===== src/rtl/vedic_pkg.sv =====
// Shared definitions for the Vedic multiplier datapath and the MAC accumulator
// built on top of it.
package vedic_pkg;

  localparam int OP_W   = 16;
  localparam int PROD_W = 32;

  typedef enum logic {
    OUT_EMPTY = 1'b0,
    OUT_FULL  = 1'b1
  } out_state_e;

endpackage : vedic_pkg


===== src/rtl/Vedic16x16_Top.sv =====
// Combinational 16x16 unsigned multiplier using the Urdhva-Tiryagbhyam
// (vertical and crosswise) split into four 8x8 partial products.
module Vedic16x16_Top (
  input  logic [15:0] a,
  input  logic [15:0] b,
  output logic [31:0] Q
);

  logic [15:0] ll_s;
  logic [15:0] lh_s;
  logic [15:0] hl_s;
  logic [15:0] hh_s;
  logic [16:0] mid_s;

  assign ll_s  = {8'd0, a[7:0]}  * {8'd0, b[7:0]};
  assign lh_s  = {8'd0, a[7:0]}  * {8'd0, b[15:8]};
  assign hl_s  = {8'd0, a[15:8]} * {8'd0, b[7:0]};
  assign hh_s  = {8'd0, a[15:8]} * {8'd0, b[15:8]};

  // Crosswise terms are summed once, then placed at the middle byte.
  assign mid_s = {1'b0, lh_s} + {1'b0, hl_s};
  assign Q     = {hh_s, ll_s} + {7'd0, mid_s, 8'd0};

endmodule : Vedic16x16_Top


===== src/rtl/vedic_mac_acc.sv =====
// Pipelined unsigned multiply-accumulate over in_last-delimited frames with a
// one-entry valid/ready result register and a single global advance enable.
module vedic_mac_acc
  import vedic_pkg::*;
#(
  parameter int ACC_W = 40,
  parameter int CNT_W = 8
) (
  input  logic             clk,
  input  logic             rst_n,
  input  logic             in_valid,
  output logic             in_ready,
  input  logic [OP_W-1:0]  in_a,
  input  logic [OP_W-1:0]  in_b,
  input  logic             in_last,
  output logic             out_valid,
  input  logic             out_ready,
  output logic [ACC_W-1:0] out_acc,
  output logic [CNT_W-1:0] out_count,
  output logic             out_ovf
);

  out_state_e          state_r;
  out_state_e          state_nxt_s;
  logic                en_s;
  logic                complete_s;

  logic [OP_W-1:0]     a_r;
  logic [OP_W-1:0]     b_r;
  logic                v1_r;
  logic                last1_r;

  logic [PROD_W-1:0]   q_s;
  logic [PROD_W-1:0]   p_r;
  logic                v2_r;
  logic                last2_r;

  logic [ACC_W-1:0]    acc_r;
  logic [CNT_W-1:0]    cnt_r;
  logic                ovf_r;
  logic [ACC_W:0]      sum_s;
  logic [CNT_W-1:0]    cnt_n_s;
  logic                ovf_n_s;

  // The whole pipeline advances together; a held result stalls everything.
  assign en_s       = (state_r == OUT_EMPTY) || out_ready;
  assign in_ready   = en_s;
  assign out_valid  = (state_r == OUT_FULL);
  assign complete_s = v2_r && last2_r && en_s;

  assign sum_s   = {1'b0, acc_r} + {{(ACC_W + 1 - PROD_W){1'b0}}, p_r};
  assign cnt_n_s = (cnt_r == {CNT_W{1'b1}}) ? cnt_r : (cnt_r + CNT_W'(1));
  assign ovf_n_s = ovf_r | sum_s[ACC_W];

  Vedic16x16_Top u_mul (
    .a (a_r),
    .b (b_r),
    .Q (q_s)
  );

  // Operand register stage.
  always_ff @(posedge clk or negedge rst_n) begin
    if (!rst_n) begin
      a_r     <= {OP_W{1'b0}};
      b_r     <= {OP_W{1'b0}};
      v1_r    <= 1'b0;
      last1_r <= 1'b0;
    end else if (en_s) begin
      if (in_valid) begin
        a_r     <= in_a;
        b_r     <= in_b;
        v1_r    <= 1'b1;
        last1_r <= in_last;
      end else begin
        v1_r    <= 1'b0;
        last1_r <= 1'b0;
      end
    end
  end

  // Product register stage.
  always_ff @(posedge clk or negedge rst_n) begin
    if (!rst_n) begin
      p_r     <= {PROD_W{1'b0}};
      v2_r    <= 1'b0;
      last2_r <= 1'b0;
    end else if (en_s) begin
      p_r     <= q_s;
      v2_r    <= v1_r;
      last2_r <= last1_r;
    end
  end

  // Running frame accumulator; cleared when a frame is handed to the output.
  always_ff @(posedge clk or negedge rst_n) begin
    if (!rst_n) begin
      acc_r <= {ACC_W{1'b0}};
      cnt_r <= {CNT_W{1'b0}};
      ovf_r <= 1'b0;
    end else if (v2_r && en_s) begin
      if (last2_r) begin
        acc_r <= {ACC_W{1'b0}};
        cnt_r <= {CNT_W{1'b0}};
        ovf_r <= 1'b0;
      end else begin
        acc_r <= sum_s[ACC_W-1:0];
        cnt_r <= cnt_n_s;
        ovf_r <= ovf_n_s;
      end
    end
  end

  // Result register, loaded only when a frame completes.
  always_ff @(posedge clk or negedge rst_n) begin
    if (!rst_n) begin
      out_acc   <= {ACC_W{1'b0}};
      out_count <= {CNT_W{1'b0}};
      out_ovf   <= 1'b0;
    end else if (complete_s) begin
      out_acc   <= sum_s[ACC_W-1:0];
      out_count <= cnt_n_s;
      out_ovf   <= ovf_n_s;
    end
  end

  // Output FSM state register.
  always_ff @(posedge clk or negedge rst_n) begin
    if (!rst_n) begin
      state_r <= OUT_EMPTY;
    end else begin
      state_r <= state_nxt_s;
    end
  end

  // Output FSM next state; a completion during a pop keeps the slot full.
  always_comb begin
    state_nxt_s = state_r;
    case (state_r)
      OUT_EMPTY: begin
        if (complete_s) begin
          state_nxt_s = OUT_FULL;
        end else begin
          state_nxt_s = OUT_EMPTY;
        end
      end
      OUT_FULL: begin
        if (out_ready && !complete_s) begin
          state_nxt_s = OUT_EMPTY;
        end else begin
          state_nxt_s = OUT_FULL;
        end
      end
      default: begin
        state_nxt_s = OUT_EMPTY;
      end
    endcase
  end

endmodule : vedic_mac_acc


===== config.mk =====
export PLATFORM = asap7
export DESIGN_NAME = vedic_mac_acc
export DESIGN_NICKNAME = d
export VERILOG_FILES = /design/src/rtl/vedic_pkg.sv /design/src/rtl/Vedic16x16_Top.sv /design/src/rtl/vedic_mac_acc.sv
export SDC_FILE = /design/constraint.sdc
export NUM_CORES = 1
export LEC_CHECK = 0
export BUFFER_PORTS_ARGS = -buffer_cell BUFx2_ASAP7_75t_R
export CORE_MARGIN = 1.2
export CORE_UTILIZATION = 55
export CORNER = TC
export DETAILED_ROUTE_END_ITERATION = 12
export PLACE_DENSITY = 0.72
export SLEW_MARGIN = 20
export SYNTH_ARGS = -nofsm -noshare
export SYNTH_HDL_FRONTEND = slang
export SYNTH_SLANG_ARGS = --single-unit

===== constraint.sdc =====
# times in ps, capacitances in fF
create_clock -name clk -period 1170 [get_ports clk]
set_input_delay 117 -clock clk [delete_from_list [all_inputs] [get_ports clk]]
set_output_delay 117 -clock clk [all_outputs]
set_load 1 [all_outputs]

## After elaboration in Yosys (flattened, before gate mapping)

Cells that the tools add are included.

- $add $sub $neg: 4
- $mul: 4
- Equal/unequal tests: 1
- Multiplexer cells: 9
- Bitwise gates (word level): 2
- Reduce and logical (&&, ||, !) cells: 7

Operator list:

| cell | count |
|---|---|
| multiplier 8 x 8 -> 16 bit | 4 |
| adder 40 x 32 -> 41 bit | 1 |
| 2-to-1 mux 40 bit | 1 |
| adder 32 x 25 -> 32 bit | 1 |
| adder 16 x 16 -> 17 bit | 1 |
| 2-to-1 mux 8 bit | 2 |
| adder 8 x 1 -> 8 bit (second input constant) | 1 |
| == test 8 bit (second input constant) | 1 |
| 2-to-1 mux 1 bit | 5 |
| logical AND 1 bit | 4 |
| case mux 1 bit (2 select lines) | 1 |
| AND reduction 2 bit | 1 |
| zero test 1 bit | 1 |
| logical OR 1 bit | 1 |
| inverter 1 bit | 1 |
| OR 1 bit | 1 |

- Bits in registers: 167
- Input port bits: 37
- Output and inout port bits: 51
- Logic and storage cells: 41

## Depth between registers and ports, before layout

Gate-level depths: netlist (run 1).

- Word-level depth: 7
- Mapped depth: 31
- Depth with buffers taken out: 29

## Modules after synthesis

Synthesis (run 1) repeated with hierarchy kept, for this count alone.

- Cells, all modules: 2410
- Area, all modules: 297.257 um^2

Modules (own cells, without submodules):

| module | times used | cells each | area an instance (um^2) | seq. area each (um^2) |
|---|---|---|---|---|
| vedic_mac_acc | 1 | 1111 | 156.137 | 63.306 |
| Vedic16x16_Top | 1 | 1299 | 141.120 | 0.000 |

## Worst setup path before layout (run 1)

No wires, ideal clock.

- Kind: reg2reg
- From: register b_r[6]
- To: register p_r[25]
- Library setup time: 26.7 ps
- Data arrival time: 1013.5 ps
- Required time: 1143.3 ps
- Path slack: 129.8 ps
- Stages on the path, launching flop included: 28
- Path buffers: 2
- Period minus slack after synthesis: 1040.2 ps
- Path through: DFFASRHQNx1 BUFx2 BUFx2 NOR2x1 FAx1 INVx1 FAx1 INVx1 FAx1 INVx1 FAx1 INVx1 FAx1 INVx1 FAx1 NAND2x1 AND2x2 AO221x1 AO21x1 AND2x2 XNOR2x2 XNOR2x2 OR2x2 OR3x1 OA221x2 OA211x2 OR4x1 NAND3x1

- Word-level cells in the longest chain between the ends: 3
- Elaborated cells between the ends (all ways): 4
- Those cells by class: 2 x add/sub; 2 x mul

RTL lines:

| what | line | text |
|---|---|---|
| from (decl) | vedic_mac_acc.sv:29 | `logic [OP_W-1:0] b_r;` |
| from (signal assigned) | vedic_mac_acc.sv:65 | `b_r <= {OP_W{1'b0}};` |
| from (signal assigned) | vedic_mac_acc.sv:71 | `b_r <= in_b;` |
| multiplier 8 x 8 -> 16 bit | Vedic16x16_Top.sv:17 | `assign hl_s = {8'd0, a[15:8]} * {8'd0, b[7:0]};` |
| adder 16 x 16 -> 17 bit | Vedic16x16_Top.sv:21 | `assign mid_s = {1'b0, lh_s} + {1'b0, hl_s};` |
| adder 32 x 25 -> 32 bit * | Vedic16x16_Top.sv:22 | `assign Q = {hh_s, ll_s} + {7'd0, mid_s, 8'd0};` |
| to (signal assigned) | vedic_mac_acc.sv:84 | `p_r <= {PROD_W{1'b0}};` |
| to (signal assigned) | vedic_mac_acc.sv:88 | `p_r <= q_s;` |
| to (decl) | vedic_mac_acc.sv:34 | `logic [PROD_W-1:0] p_r;` |

Every way passes the cells marked *; elsewhere a longest branch is shown, timed or not.
A chain may end at the register's enable or synchronous reset.

## Worst setup path after layout (run 1)

- From: register a_r[6]
- To: register p_r[31]

- Word-level cells in the longest chain between the ends: 3
- Elaborated cells between the ends (all ways): 4
- Those cells by class: 2 x add/sub; 2 x mul

RTL lines:

| what | line | text |
|---|---|---|
| from (decl) | vedic_mac_acc.sv:28 | `logic [OP_W-1:0] a_r;` |
| from (signal assigned) | vedic_mac_acc.sv:64 | `a_r <= {OP_W{1'b0}};` |
| from (signal assigned) | vedic_mac_acc.sv:70 | `a_r <= in_a;` |
| multiplier 8 x 8 -> 16 bit | Vedic16x16_Top.sv:16 | `assign lh_s = {8'd0, a[7:0]} * {8'd0, b[15:8]};` |
| adder 16 x 16 -> 17 bit | Vedic16x16_Top.sv:21 |  |
| adder 32 x 25 -> 32 bit * | Vedic16x16_Top.sv:22 |  |

Marked as above.

==> results of run 1 <==
critical path, stage by stage (launching register included):
cell,delay [ps]
DFFASRHQNx1_ASAP7_75t_R,118
NOR2x1_ASAP7_75t_R,34
FAx1_ASAP7_75t_R,93
XOR2x2_ASAP7_75t_R,50
FAx1_ASAP7_75t_R,38
INVx1_ASAP7_75t_R,18
FAx1_ASAP7_75t_R,43
INVx1_ASAP7_75t_R,21
FAx1_ASAP7_75t_R,85
INVx1_ASAP7_75t_R,19
FAx1_ASAP7_75t_R,116
NAND2x1_ASAP7_75t_R,42
AND2x2_ASAP7_75t_R,28
AO221x1_ASAP7_75t_R,24
AO21x1_ASAP7_75t_R,22
AND2x2_ASAP7_75t_R,23
XNOR2x2_ASAP7_75t_R,38
XNOR2x2_ASAP7_75t_R,33
OR2x2_ASAP7_75t_R,28
OR3x1_ASAP7_75t_R,31
OA221x2_ASAP7_75t_R,37
AOI21x1_ASAP7_75t_R,37
OA21x2_ASAP7_75t_R,35
OA33x2_ASAP7_75t_R,24
synthesized netlist by cell type, drive strengths merged (9+ instances only):
| cell | count |
|---|---|
| XNOR2 | 156 |
| OA211 | 13 |
| BUF | 125 |
| AO22 | 14 |
| MAJ | 77 |
| NOR2 | 327 |
| OA21 | 96 |
| INV | 386 |
| OR3 | 60 |
| DFFASRHQN | 167 |
| OR4 | 35 |
| AND2 | 59 |
| OR2 | 68 |
| FA | 168 |
| AND3 | 36 |
| OAI21 | 28 |
| NOR3 | 9 |
| AO21 | 116 |
| AOI21 | 16 |
| OAI22 | 30 |
| XOR2 | 95 |
| NAND2 | 84 |
logic make-up after synthesis:
kind of cell    synth area share, %
simple gates                   22.5
buf+inv                        9.47
compound gates                 14.7
xor+xnor                       14.5
fa+ha+maj                      16.0
flops                          22.8
other cells                  0.0158
layout make-up:
type,count,area [um^2]
timing repair buffer,131,10.3
tie,167,7.30
multi-input combinational,1548,188
clock buffer,21,6.04
fill,2616,198
sequential,167,63.3
tap,164,4.78
inverter,386,16.9
clock inverter,11,1.91
cell usage in the layout (no fill, tap or decap), drive strengths merged, types with 2 or more instances in the layout:
cell,synthesis,layout
AND2,59,59
AND3,36,36
AND4,8,8
AND5,2,2
AO21,116,116
AO211,4,4
AO22,14,14
AO221,8,8
AO31,4,4
AO32,4,4
AOI21,16,16
AOI211,3,3
AOI22,5,5
BUF,125,152
CKINVDC,0,3
DFFASRHQN,167,167
FA,168,168
INV,386,394
MAJ,77,77
NAND2,84,84
NAND3,4,4
NOR2,327,327
NOR3,9,9
OA21,96,96
OA211,13,13
OA22,6,6
OA221,3,3
OA31,4,4
OA33,2,2
OAI21,28,28
OAI22,30,30
OR2,68,68
OR3,60,60
OR4,35,35
OR5,2,2
TIEHI,1,167
XNOR2,156,156
XOR2,95,95
per-stage QoR:
step                setup slack, ps  hold WS [ps]  std cells  cell area [um^2]
floorplan                       130          54.6       2393               285
global placement                117          56.1       2563               291
detailed placement              105          57.1       2563               291
CTS                             108          47.9       2595               299
global route                   51.9          42.4       2595               299
finish                         98.8          46.6       2595               299
metal layers:
metal | wire length, um | track usage, % | vias to the layer above | share of wire [%]
M1 | - | - | 6821 | -
M2 | 1870 | 23.4 | 10500 | 36
M3 | 2770 | 22.8 | 899 | 54
M4 | 428 | 2.21 | 79 | 8.3
M5 | 96 | 2.03 | 0 | 1.9
M6 | 0 | 0 | 0 | 0
M7 | 0 | 0 | - | 0
registers in the layout (all words and copies together) (netlist names), 8 cells and up:
register / flops
b_r: 16
out_acc: 40
acc_r: 40
a_r: 16
p_r: 32
cnt_r: 8
out_count: 8
path summary, 6_finish.rpt:
check,startpoint,endpoint,slack [ps],depth (start not counted)
worst max-delay path,a_r[6]$_DFFE_PN0P_,p_r[31]$_DFFE_PN0P_,99,23
worst min-delay path,in_a[6],a_r[6]$_DFFE_PN0P_,47,2
worst max register to register,a_r[6]$_DFFE_PN0P_,p_r[31]$_DFFE_PN0P_,99,23
worst min register to register,ovf_r$_DFFE_PN0P_,ovf_r$_DFFE_PN0P_,57,1
max in group asynchronous,rst_n,b_r[15]$_DFFE_PN0P_,934,2
min in group asynchronous,rst_n,out_acc[20]$_DFFE_PN0P_,47,1
==> results_tabular.tex, run 1 <==
\begin{tabular}{lr}
\hline
Metric & Value \\
\hline
\multicolumn{2}{l}{\textbf{Status}} \\
\quad Run status & finished clean \\
\multicolumn{2}{l}{\textbf{Floorplanning}} \\
\quad Initial core utilization & approximately 56\% \\
\quad Die outline area & 618 um\^{}2 \\
\quad Core Region & just under 500 um\^{}2 \\
\quad Number of cell rows & a little over 80 \\
\quad Total I/O pin count & 88 \\
\quad Die span in x & 24.9 um \\
\quad Die height & $\sim$25 um \\
\multicolumn{2}{l}{\textbf{GRT}} \\
\quad GRT Total Usage & between 10\% and 20\% \\
\quad Wire length of the first global-routing pass & $\sim$8.5 mm \\
\quad Sum of overflow across all layers after global routing & 0 \\
\quad Pin count of the biggest net entering global routing & 78 \\
\quad Vias in the first global route & between 15,000 and 20,000 \\
\multicolumn{2}{l}{\textbf{Timing}} \\
\quad Setup TNS & 0 ps \\
\quad Highest achievable clock rate & 933 MHz \\
\quad Tcrit/Tclk final & 91.6\% \\
\quad Final Slew Violations & 0 \\
\quad Worst slew margin relative to its limit & 25.8\% \\
\quad Transition time of the tightest slew-check pin & 238 ps \\
\quad Number of hold-slack violations in the final timing report & 0 \\
\quad Final min period & around 1100 ps \\
\quad Setup Viol. Count Final & 0 \\
\quad Unrepaired setup endpoints after global routing & false \\
\quad Setup clock skew after layout & roughly 16 ps \\
\multicolumn{2}{l}{\textbf{Detailed routing}} \\
\quad First-pass iteration count of the detailed router & 4 \\
\quad Via count & roughly 18,000 \\
\quad Total Wirelength & about 5.2 mm \\
\quad Iteration-0 DRC Markers & about 430 \\
\quad DRC errors left & 0 \\
\quad Avg WL per Cell & 1.99 um \\
\quad Post-detailed-route via-to-cell ratio & between 7 and 8 \\
\quad Final ANT Viol Nets & 0 \\
\multicolumn{2}{l}{\textbf{Synthesis}} \\
\quad Area leader, netlist & DFFASRHQNx1\_ASAP7\_75t\_R \\
\quad Average footprint of a synthesized cell & roughly 0.12 um\^{}2 \\
\quad Fraction of the yosys area taken by sequential cells & 22.8\% \\
\quad Synth warn & 1 \\
\quad Async set or reset register ratio after synthesis & 100\% \\
\quad Most frequently used flop master after synthesis & DFFASRHQNx1\_ASAP7\_75t\_R \\
\quad Flip-flop and latch count after synthesis & approximately 170 \\
\quad Number of instances in the synthesized netlist & about 2,200 \\
\quad Proportion of netlist area held by the largest area contributor & between 20\% and 30\% \\
\quad Top cells by area, synth & DFFASRHQNx1\_ASAP7\_75t\_R 23\%, FAx1\_ASAP7\_75t\_R 12\%, NOR2x1\_ASAP7\_75t\_R 10\%, XNOR2x2\_ASAP7\_75t\_R 8.6\%, INVx1\_ASAP7\_75t\_R 6.1\% \\
\quad Synth cell types & 46 \\
\quad Summed instance area of the synthesized netlist & 278 um\^{}2 \\
\multicolumn{2}{l}{\textbf{CTS}} \\
\quad Library cell used as clock root buffer & BUFx8\_ASAP7\_75t\_R \\
\quad Clock-pin slew on the worst setup and hold paths & between 10 and 15 ps \\
\quad Clock insertion delay at the later pin of the skew report & 91 ps \\
\quad CTS Hold Bufs & 0 \\
\quad Number of instances resized during post-cts repair & 0 \\
\quad \# Post-CTS Setup Buffers & 0 \\
\quad TritonCTS clock tree & built \\
\quad Number of CTS-inserted buffers & 17 \\
\quad Clock tree buffer depth & 2 \\
\quad Number of levels the H-tree was split into & 4 \\
\quad Sinks on the clock net & about 170 \\
\multicolumn{2}{l}{\textbf{Worst setup path}} \\
\quad CP max FO & 14 \\
\quad Startpoint-to-endpoint class of the critical path & register to register \\
\quad Critical Path End Type & register \\
\quad Kind of launch point of the worst setup path & register \\
\quad Critical Path RT & around 1200 ps \\
\quad Arrival time reported for the critical path endpoint & around 1100 ps \\
\multicolumn{2}{l}{\textbf{Layout}} \\
\quad Share of final-layout standard cells stronger than drive strength 1 & 30.8\% \\
\quad Count of inserted antenna diode cells & 0 \\
\quad Number of nets in the finished design & $\sim$2,600 \\
\quad Final core area utilization & 60.2\% \\
\quad Relative area change from synthesis to final layout & 7.52\% \\
\multicolumn{2}{l}{\textbf{Place}} \\
\quad Estimated wirelength of the detail-placed design & between 4 and 5 mm \\
\quad Placer congestion estimate & 0.579 \\
\quad Count of input and output buffers & 87 \\
\multicolumn{2}{l}{\textbf{Min path}} \\
\quad Min-delay worst type & input port to register \\
\multicolumn{2}{l}{\textbf{Job}} \\
\quad Max-cap violation count & 0 \\
\hline
\end{tabular}
Power of run 1 is not shown: default switching activity piles up to over one toggle a cycle in this logic, so the estimate is an artifact.
==> inputs of run 2 (changes only) <==
--- a/config.mk
+++ b/config.mk
@@ -7,10 +7,10 @@
 export LEC_CHECK = 0
 export BUFFER_PORTS_ARGS = -buffer_cell BUFx2_ASAP7_75t_R
 export CORE_MARGIN = 1.2
-export CORE_UTILIZATION = 55
+export CORE_UTILIZATION = 35
 export CORNER = TC
 export DETAILED_ROUTE_END_ITERATION = 12
-export PLACE_DENSITY = 0.72
+export PLACE_DENSITY = 0.5
 export SLEW_MARGIN = 20
 export SYNTH_ARGS = -nofsm -noshare
 export SYNTH_HDL_FRONTEND = slang
==> results_tabular.tex, run 2 (same netlist as run 1, synthesis figures left out) <==
\begin{tabular}{lr}
\hline
Metric & Value \\
\hline
\multicolumn{2}{l}{\textbf{CTS}} \\
\quad Clock insertion delay at the later pin of the skew report & $\sim$87 ps \\
\quad TritonCTS clock tree & built \\
\quad Sinks on the clock net & 167 \\
\quad Number of instances resized during post-cts repair & 0 \\
\quad Number of levels the H-tree was split into & 4 \\
\quad Clock-pin slew on the worst setup and hold paths & $\sim$15 ps \\
\quad Library cell used as clock root buffer & BUFx8\_ASAP7\_75t\_R \\
\quad Clock tree buffer depth & 2 \\
\quad CTS Hold Bufs & 0 \\
\quad \# Post-CTS Setup Buffers & 0 \\
\quad Number of CTS-inserted buffers & 17 \\
\multicolumn{2}{l}{\textbf{Timing}} \\
\quad Setup TNS & 0 ps \\
\quad Worst slew margin relative to its limit & a little over a quarter \\
\quad Highest achievable clock rate & between 900 and 1000 MHz \\
\quad Final min period & 1062 ps \\
\quad Tcrit/Tclk final & 90.8\% \\
\quad Number of hold-slack violations in the final timing report & 0 \\
\quad Final Slew Violations & 0 \\
\quad Setup Viol. Count Final & 0 \\
\quad Unrepaired setup endpoints after global routing & false \\
\quad Transition time of the tightest slew-check pin & $\sim$230 ps \\
\quad Setup clock skew after layout & about 11 ps \\
\multicolumn{2}{l}{\textbf{Detailed routing}} \\
\quad Iteration-0 DRC Markers & around 380 \\
\quad First-pass iteration count of the detailed router & 4 \\
\quad Via count & about 18,000 \\
\quad Avg WL per Cell & around 2.1 um \\
\quad Post-detailed-route via-to-cell ratio & 6.76 \\
\quad Total Wirelength & between 5 and 6 mm \\
\quad DRC errors left & 0 \\
\quad Final ANT Viol Nets & 0 \\
\multicolumn{2}{l}{\textbf{Worst setup path}} \\
\quad RR Startpoint & a\_r[12]\$\_DFFE\_PN0P\_ \\
\quad Start point of the critical path & a\_r[12]\$\_DFFE\_PN0P\_ \\
\quad Critical Path RT & between 1000 and 1500 ps \\
\quad Critical Path End Type & register \\
\quad Kind of launch point of the worst setup path & register \\
\quad Arrival time reported for the critical path endpoint & approximately 1100 ps \\
\quad Startpoint-to-endpoint class of the critical path & register to register \\
\quad Length in cells of the worst reg-to-reg path & 25 \\
\quad Crit Reg-Reg Endpoint & p\_r[31]\$\_DFFE\_PN0P\_ \\
\quad Worst R2R Setup Slack & about 110 ps \\
\quad CP max FO & 12 \\
\multicolumn{2}{l}{\textbf{GRT}} \\
\quad Sum of overflow across all layers after global routing & 0 \\
\quad Wire length of the first global-routing pass & 9.05 mm \\
\quad Vias in the first global route & 17,000 \\
\quad Pin count of the biggest net entering global routing & between 90 and 100 \\
\quad GRT Total Usage & around 7.4\% \\
\multicolumn{2}{l}{\textbf{Place}} \\
\quad Estimated wirelength of the detail-placed design & $\sim$4.4 mm \\
\quad Count of input and output buffers & 87 \\
\quad Placer congestion estimate & between 0.5 and 0.6 \\
\multicolumn{2}{l}{\textbf{Floorplanning}} \\
\quad Die height & 30.6 um \\
\quad Core Region & $\sim$780 um\^{}2 \\
\quad Number of cell rows & a little over 100 \\
\quad Total I/O pin count & 88 \\
\quad Initial core utilization & around 36\% \\
\quad Die outline area & approximately 930 um\^{}2 \\
\quad Die span in x & roughly 31 um \\
\multicolumn{2}{l}{\textbf{Min path}} \\
\quad Min-delay worst type & input port to asynchronous set/reset pin \\
\multicolumn{2}{l}{\textbf{Job}} \\
\quad Max-cap violation count & 0 \\
\multicolumn{2}{l}{\textbf{Status}} \\
\quad Run status & finished clean \\
\multicolumn{2}{l}{\textbf{Layout}} \\
\quad Largest registers in the final layout & acc\_r: 40 flops, out\_acc: 40 flops, p\_r: 32 flops \\
\quad Share of final-layout standard cells stronger than drive strength 1 & between 30\% and 40\% \\
\quad Relative area change from synthesis to final layout & 9.38\% \\
\quad Number of nets in the finished design & approximately 2,600 \\
\quad Count of inserted antenna diode cells & 0 \\
\quad Most frequent standard cell in the layout excluding fill and tap cells & INVx1\_ASAP7\_75t\_R \\
\quad Commonest cells after routing, fill and taps aside & 385 x INVx1\_ASAP7\_75t\_R, 324 x NOR2x1\_ASAP7\_75t\_R, 168 x FAx1\_ASAP7\_75t\_R \\
\hline
\end{tabular}
run 2: cell count changes in the layout (fill, tap and decap cells not counted), moves of 3 or more:
cell	previous run	this run
BUFx6f_ASAP7_75t_R	1	4
BUFx8_ASAP7_75t_R	4	1
CKINVDCx6p67_ASAP7_75t_R	2	5
INVx5_ASAP7_75t_R	3	0
run 2: how the worst max path moves through the flow:
stage | slack, ps | cells after the start | to
after floorplan | 130 | 27 | p_r[25]$_DFFE_PN0P_
after global placement | 117 | 25 | p_r[25]$_DFFE_PN0P_
after detailed placement | 105 | 23 | p_r[25]$_DFFE_PN0P_
after CTS | 100 | 23 | p_r[25]$_DFFE_PN0P_
after global routing | 56 | 23 | p_r[31]$_DFFE_PN0P_
final | 108 | 25 | p_r[31]$_DFFE_PN0P_
run 2: metrics by stage:
step / setup slack [ps] / instances / hold WS [ps] / utilization, % / cell area [um^2]
detailed placement: 105 / 2658 / 56.9 / 37.6 / 294
global placement: 117 / 2658 / 56.1 / 37.6 / 294
finish: 108 / 2693 / 39.2 / 38.9 / 304
global route: 56.4 / 2693 / 37.8 / 38.9 / 304
CTS: 99.9 / 2690 / 46.7 / 38.8 / 303
floorplan: 130 / 2393 / 54.6 / - / 285
run 2: area by class of cell:
cell class / instances / area (um^2)
inverter: 386 / 16.9
tap: 258 / 7.52
multi-input combinational: 1548 / 188
fill: 3873 / 477
clock buffer: 17 / 5.31
timing repair buffer: 135 / 11.5
sequential: 167 / 63.3
clock inverter: 15 / 3.83
tie: 167 / 7.30
run 2: per-layer routing:
layer / wire length (um) / track usage, % / vias up
M5: 56 / 0.967 / 0
M6: 0 / 0 / 0
M2: 2460 / 18.5 / 10700
M7: 0 / 0 / -
M1: - / - / 6829
M4: 328 / 1.52 / 50
M3: 2810 / 15.2 / 636
run 2: critical path, cell delays in order, from the launching register on:
cell                     delay [ps]
DFFASRHQNx1_ASAP7_75t_R         110
NOR2x1_ASAP7_75t_R               35
FAx1_ASAP7_75t_R                 60
INVx1_ASAP7_75t_R                18
FAx1_ASAP7_75t_R                 42
INVx1_ASAP7_75t_R                22
FAx1_ASAP7_75t_R                 45
INVx1_ASAP7_75t_R                22
FAx1_ASAP7_75t_R                 41
INVx1_ASAP7_75t_R                20
FAx1_ASAP7_75t_R                 82
INVx1_ASAP7_75t_R                19
FAx1_ASAP7_75t_R                117
NAND2x1_ASAP7_75t_R              43
AND2x2_ASAP7_75t_R               28
AO221x1_ASAP7_75t_R              24
AO21x1_ASAP7_75t_R               21
AND2x2_ASAP7_75t_R               23
XNOR2x2_ASAP7_75t_R              38
XNOR2x2_ASAP7_75t_R              33
OR2x2_ASAP7_75t_R                28
OR3x1_ASAP7_75t_R                31
OA221x2_ASAP7_75t_R              38
AOI21x1_ASAP7_75t_R              39
OA21x2_ASAP7_75t_R               35
OA33x2_ASAP7_75t_R               24
Power of run 2 is left out for the same reason.
==> inputs of run 3 (changes only) <==
--- a/config.mk
+++ b/config.mk
@@ -7,10 +7,10 @@
 export LEC_CHECK = 0
 export BUFFER_PORTS_ARGS = -buffer_cell BUFx2_ASAP7_75t_R
 export CORE_MARGIN = 1.2
-export CORE_UTILIZATION = 35
+export CORE_UTILIZATION = 50
 export CORNER = TC
 export DETAILED_ROUTE_END_ITERATION = 12
-export PLACE_DENSITY = 0.5
+export PLACE_DENSITY = 0.69
 export SLEW_MARGIN = 20
 export SYNTH_ARGS = -nofsm -noshare
 export SYNTH_HDL_FRONTEND = slang
==> results_tabular.tex, run 3 (same netlist as run 1, synthesis figures left out) <==
\begin{tabular}{lr}
\hline
Metric & Value \\
\hline
\multicolumn{2}{l}{\textbf{Status}} \\
\quad Run status & finished, violations left \\
\quad Violated checks & max-slew violations \\
\multicolumn{2}{l}{\textbf{GRT}} \\
\quad Vias in the first global route & approximately 17,000 \\
\quad Wire length of the first global-routing pass & about 8.6 mm \\
\quad Pin count of the biggest net entering global routing & a little under 100 \\
\quad Most heavily used metal layer in global routing & M2 \\
\quad Global-route M3 utilization & roughly 20\% \\
\quad GRT Total Usage & a little under a tenth \\
\quad Sum of overflow across all layers after global routing & 0 \\
\quad Global-route M2 utilization & 22.9\% \\
\quad GR Layer Usage M4 & between 2 and 2.5\% \\
\multicolumn{2}{l}{\textbf{Worst setup path}} \\
\quad Kind of launch point of the worst setup path & register \\
\quad Start point of the critical path & b\_r[10]\$\_DFFE\_PN0P\_ \\
\quad Startpoint-to-endpoint class of the critical path & register to register \\
\quad Count of buffering cells on the critical path with inverters included & 8 \\
\quad Stage delay of the slowest cell on the critical path & $\sim$110 ps \\
\quad Critical Path End Type & register \\
\quad Capture point of the worst path & p\_r[31]\$\_DFFE\_PN0P\_ \\
\quad Worst R2R Setup Slack & around 110 ps \\
\quad CP max FO & 13 \\
\quad RR Startpoint & b\_r[10]\$\_DFFE\_PN0P\_ \\
\quad Cell family with most CP delay & adder cells \\
\quad Length in cells of the worst reg-to-reg path & 27 \\
\quad Crit Reg-Reg Endpoint & p\_r[31]\$\_DFFE\_PN0P\_ \\
\quad Crit path depth & 27 \\
\quad Arrival time reported for the critical path endpoint & between 1000 and 1500 ps \\
\quad Cell type of the slowest stage on the worst timing path & DFFASRHQNx1\_ASAP7\_75t\_R \\
\quad Critical Path RT & approximately 1200 ps \\
\multicolumn{2}{l}{\textbf{Layout}} \\
\quad Most frequent standard cell in the layout excluding fill and tap cells & INVx1\_ASAP7\_75t\_R \\
\quad Number of fillers in the final layout & $\sim$2,800 \\
\quad Commonest cells after routing, fill and taps aside & 385 x INVx1\_ASAP7\_75t\_R, 324 x NOR2x1\_ASAP7\_75t\_R, 168 x FAx1\_ASAP7\_75t\_R \\
\quad Largest registers in the final layout & acc\_r: 40 flops, out\_acc: 40 flops, p\_r: 32 flops \\
\quad Count of inserted antenna diode cells & 0 \\
\quad Number of nets in the finished design & $\sim$2,600 \\
\quad Relative area change from synthesis to final layout & 8.05\% \\
\quad Share of final-layout standard cells stronger than drive strength 1 & 30.8\% \\
\multicolumn{2}{l}{\textbf{Detailed routing}} \\
\quad DRC errors left & 0 \\
\quad M4 Wirelength & between 400 and 500 um \\
\quad Post-detailed-route via-to-cell ratio & between 7 and 8 \\
\quad Final ANT Viol Nets & 0 \\
\quad Avg WL per Cell & 1.99 um \\
\quad Total Wirelength & 5.17 mm \\
\quad DRT M2 WL & $\sim$2.0 mm \\
\quad Iteration-0 DRC Markers & 420 \\
\quad First-pass iteration count of the detailed router & 4 \\
\quad M3 routed WL & 2.68 mm \\
\quad Via count & between 15,000 and 20,000 \\
\multicolumn{2}{l}{\textbf{Timing}} \\
\quad Setup TNS & 0 ps \\
\quad Transition time of the tightest slew-check pin & 322 ps \\
\quad Highest achievable clock rate & between 900 and 1000 MHz \\
\quad Setup clock skew after layout & 12.6 ps \\
\quad Setup Viol. Count Final & 0 \\
\quad Final min period & around 1100 ps \\
\quad Number of hold-slack violations in the final timing report & 0 \\
\quad Tcrit/Tclk final & 91.0\% \\
\quad Unrepaired setup endpoints after global routing & false \\
\quad Worst slew margin relative to its limit & -0.544\% \\
\quad Final Slew Violations & 7 \\
\multicolumn{2}{l}{\textbf{Floorplanning}} \\
\quad Number of cell rows & 86 \\
\quad Total I/O pin count & 88 \\
\quad Initial core utilization & 50.9\% \\
\quad Die height & 26.0 um \\
\quad Die span in x & between 20 and 30 um \\
\quad Die outline area & a little under 700 um\^{}2 \\
\quad Core Region & between 500 and 600 um\^{}2 \\
\multicolumn{2}{l}{\textbf{CTS}} \\
\quad Clock tree buffer depth & 2 \\
\quad CTS Hold Bufs & 0 \\
\quad \# Post-CTS Setup Buffers & 0 \\
\quad Library cell used as clock root buffer & BUFx8\_ASAP7\_75t\_R \\
\quad Clock-pin slew on the worst setup and hold paths & $\sim$15 ps \\
\quad Number of instances resized during post-cts repair & 0 \\
\quad Number of CTS-inserted buffers & 17 \\
\quad Number of levels the H-tree was split into & 4 \\
\quad TritonCTS clock tree & built \\
\quad Sinks on the clock net & approximately 170 \\
\quad Clock insertion delay at the later pin of the skew report & 88 ps \\
\multicolumn{2}{l}{\textbf{Place}} \\
\quad Estimated wirelength of the detail-placed design & between 4 and 5 mm \\
\quad Count of input and output buffers & between 80 and 90 \\
\quad Placer congestion estimate & approximately 0.6 \\
\multicolumn{2}{l}{\textbf{Job}} \\
\quad Max-cap violation count & 0 \\
\multicolumn{2}{l}{\textbf{Min path}} \\
\quad Min-delay worst type & input port to register \\
\hline
\end{tabular}
-- run 3: cell count changes in the layout (fill, tap and decap cells not counted), sizes merged --
cell / before / now
BUF: 152 / 149
CKINVDC: 10 / 9
INV: 391 / 392
-- run 3: final cells by class --
class,count,area [um^2],area share (%)
clock inverters,15,3.53,1.18
flip-flops and latches,167,63.3,21.1
clock buffers,17,5.31,1.77
inverters,386,16.9,5.63
tie cells,167,7.30,2.43
repair buffers,132,10.7,3.55
multi-input cells,1548,188,62.7
well taps,172,5.02,1.67
-- run 3: worst register-to-register path: cells and delay by family (launching register included) --
family,cells,stage delay (ps)
buf+inv,8,184
simple gates,4,119
xor+xnor,1,30
flops,1,111
fa+ha+maj,8,414
compound gates,6,191
-- run 3: through the flow --
stage	utilization [%]	std cells	hold slack, ps	setup WS (ps)	cell area (um^2)
6_report	55.0	2604	55.4	106	300
5_1_grt	55.0	2604	50.4	62.6	300
4_1_cts	54.9	2602	48.5	101	300
3_5_place_dp	53.3	2570	57.9	105	291
3_3_place_gp	53.3	2570	55.8	119	291
2_1_floorplan	-	2393	54.6	130	285
-- run 3: routing by layer --
| layer | up-vias | part of all wire (%) |
|---|---|---|
| M3 | 924 | 52 |
| M4 | 52 | 8.8 |
| M1 | 6818 | - |
| M7 | - | 0 |
| M6 | 0 | 0.019 |
| M2 | 10600 | 38 |
| M5 | 2 | 1.1 |
-- run 3: worst min-delay path by stage --
stage	start	end	slack, ps	cells after the start
3_5_place_dp	out_ovf$_DFFE_PN0P_	out_ovf$_DFFE_PN0P_	58	1
6_report	in_a[15]	a_r[15]$_DFFE_PN0P_	55	2
2_1_floorplan	ovf_r$_DFFE_PN0P_	ovf_r$_DFFE_PN0P_	55	1
5_1_grt	in_a[14]	a_r[14]$_DFFE_PN0P_	50	2
3_3_place_gp	ovf_r$_DFFE_PN0P_	ovf_r$_DFFE_PN0P_	56	1
4_1_cts	in_a[12]	a_r[12]$_DFFE_PN0P_	49	2
Power of run 3 is left out for the same reason.
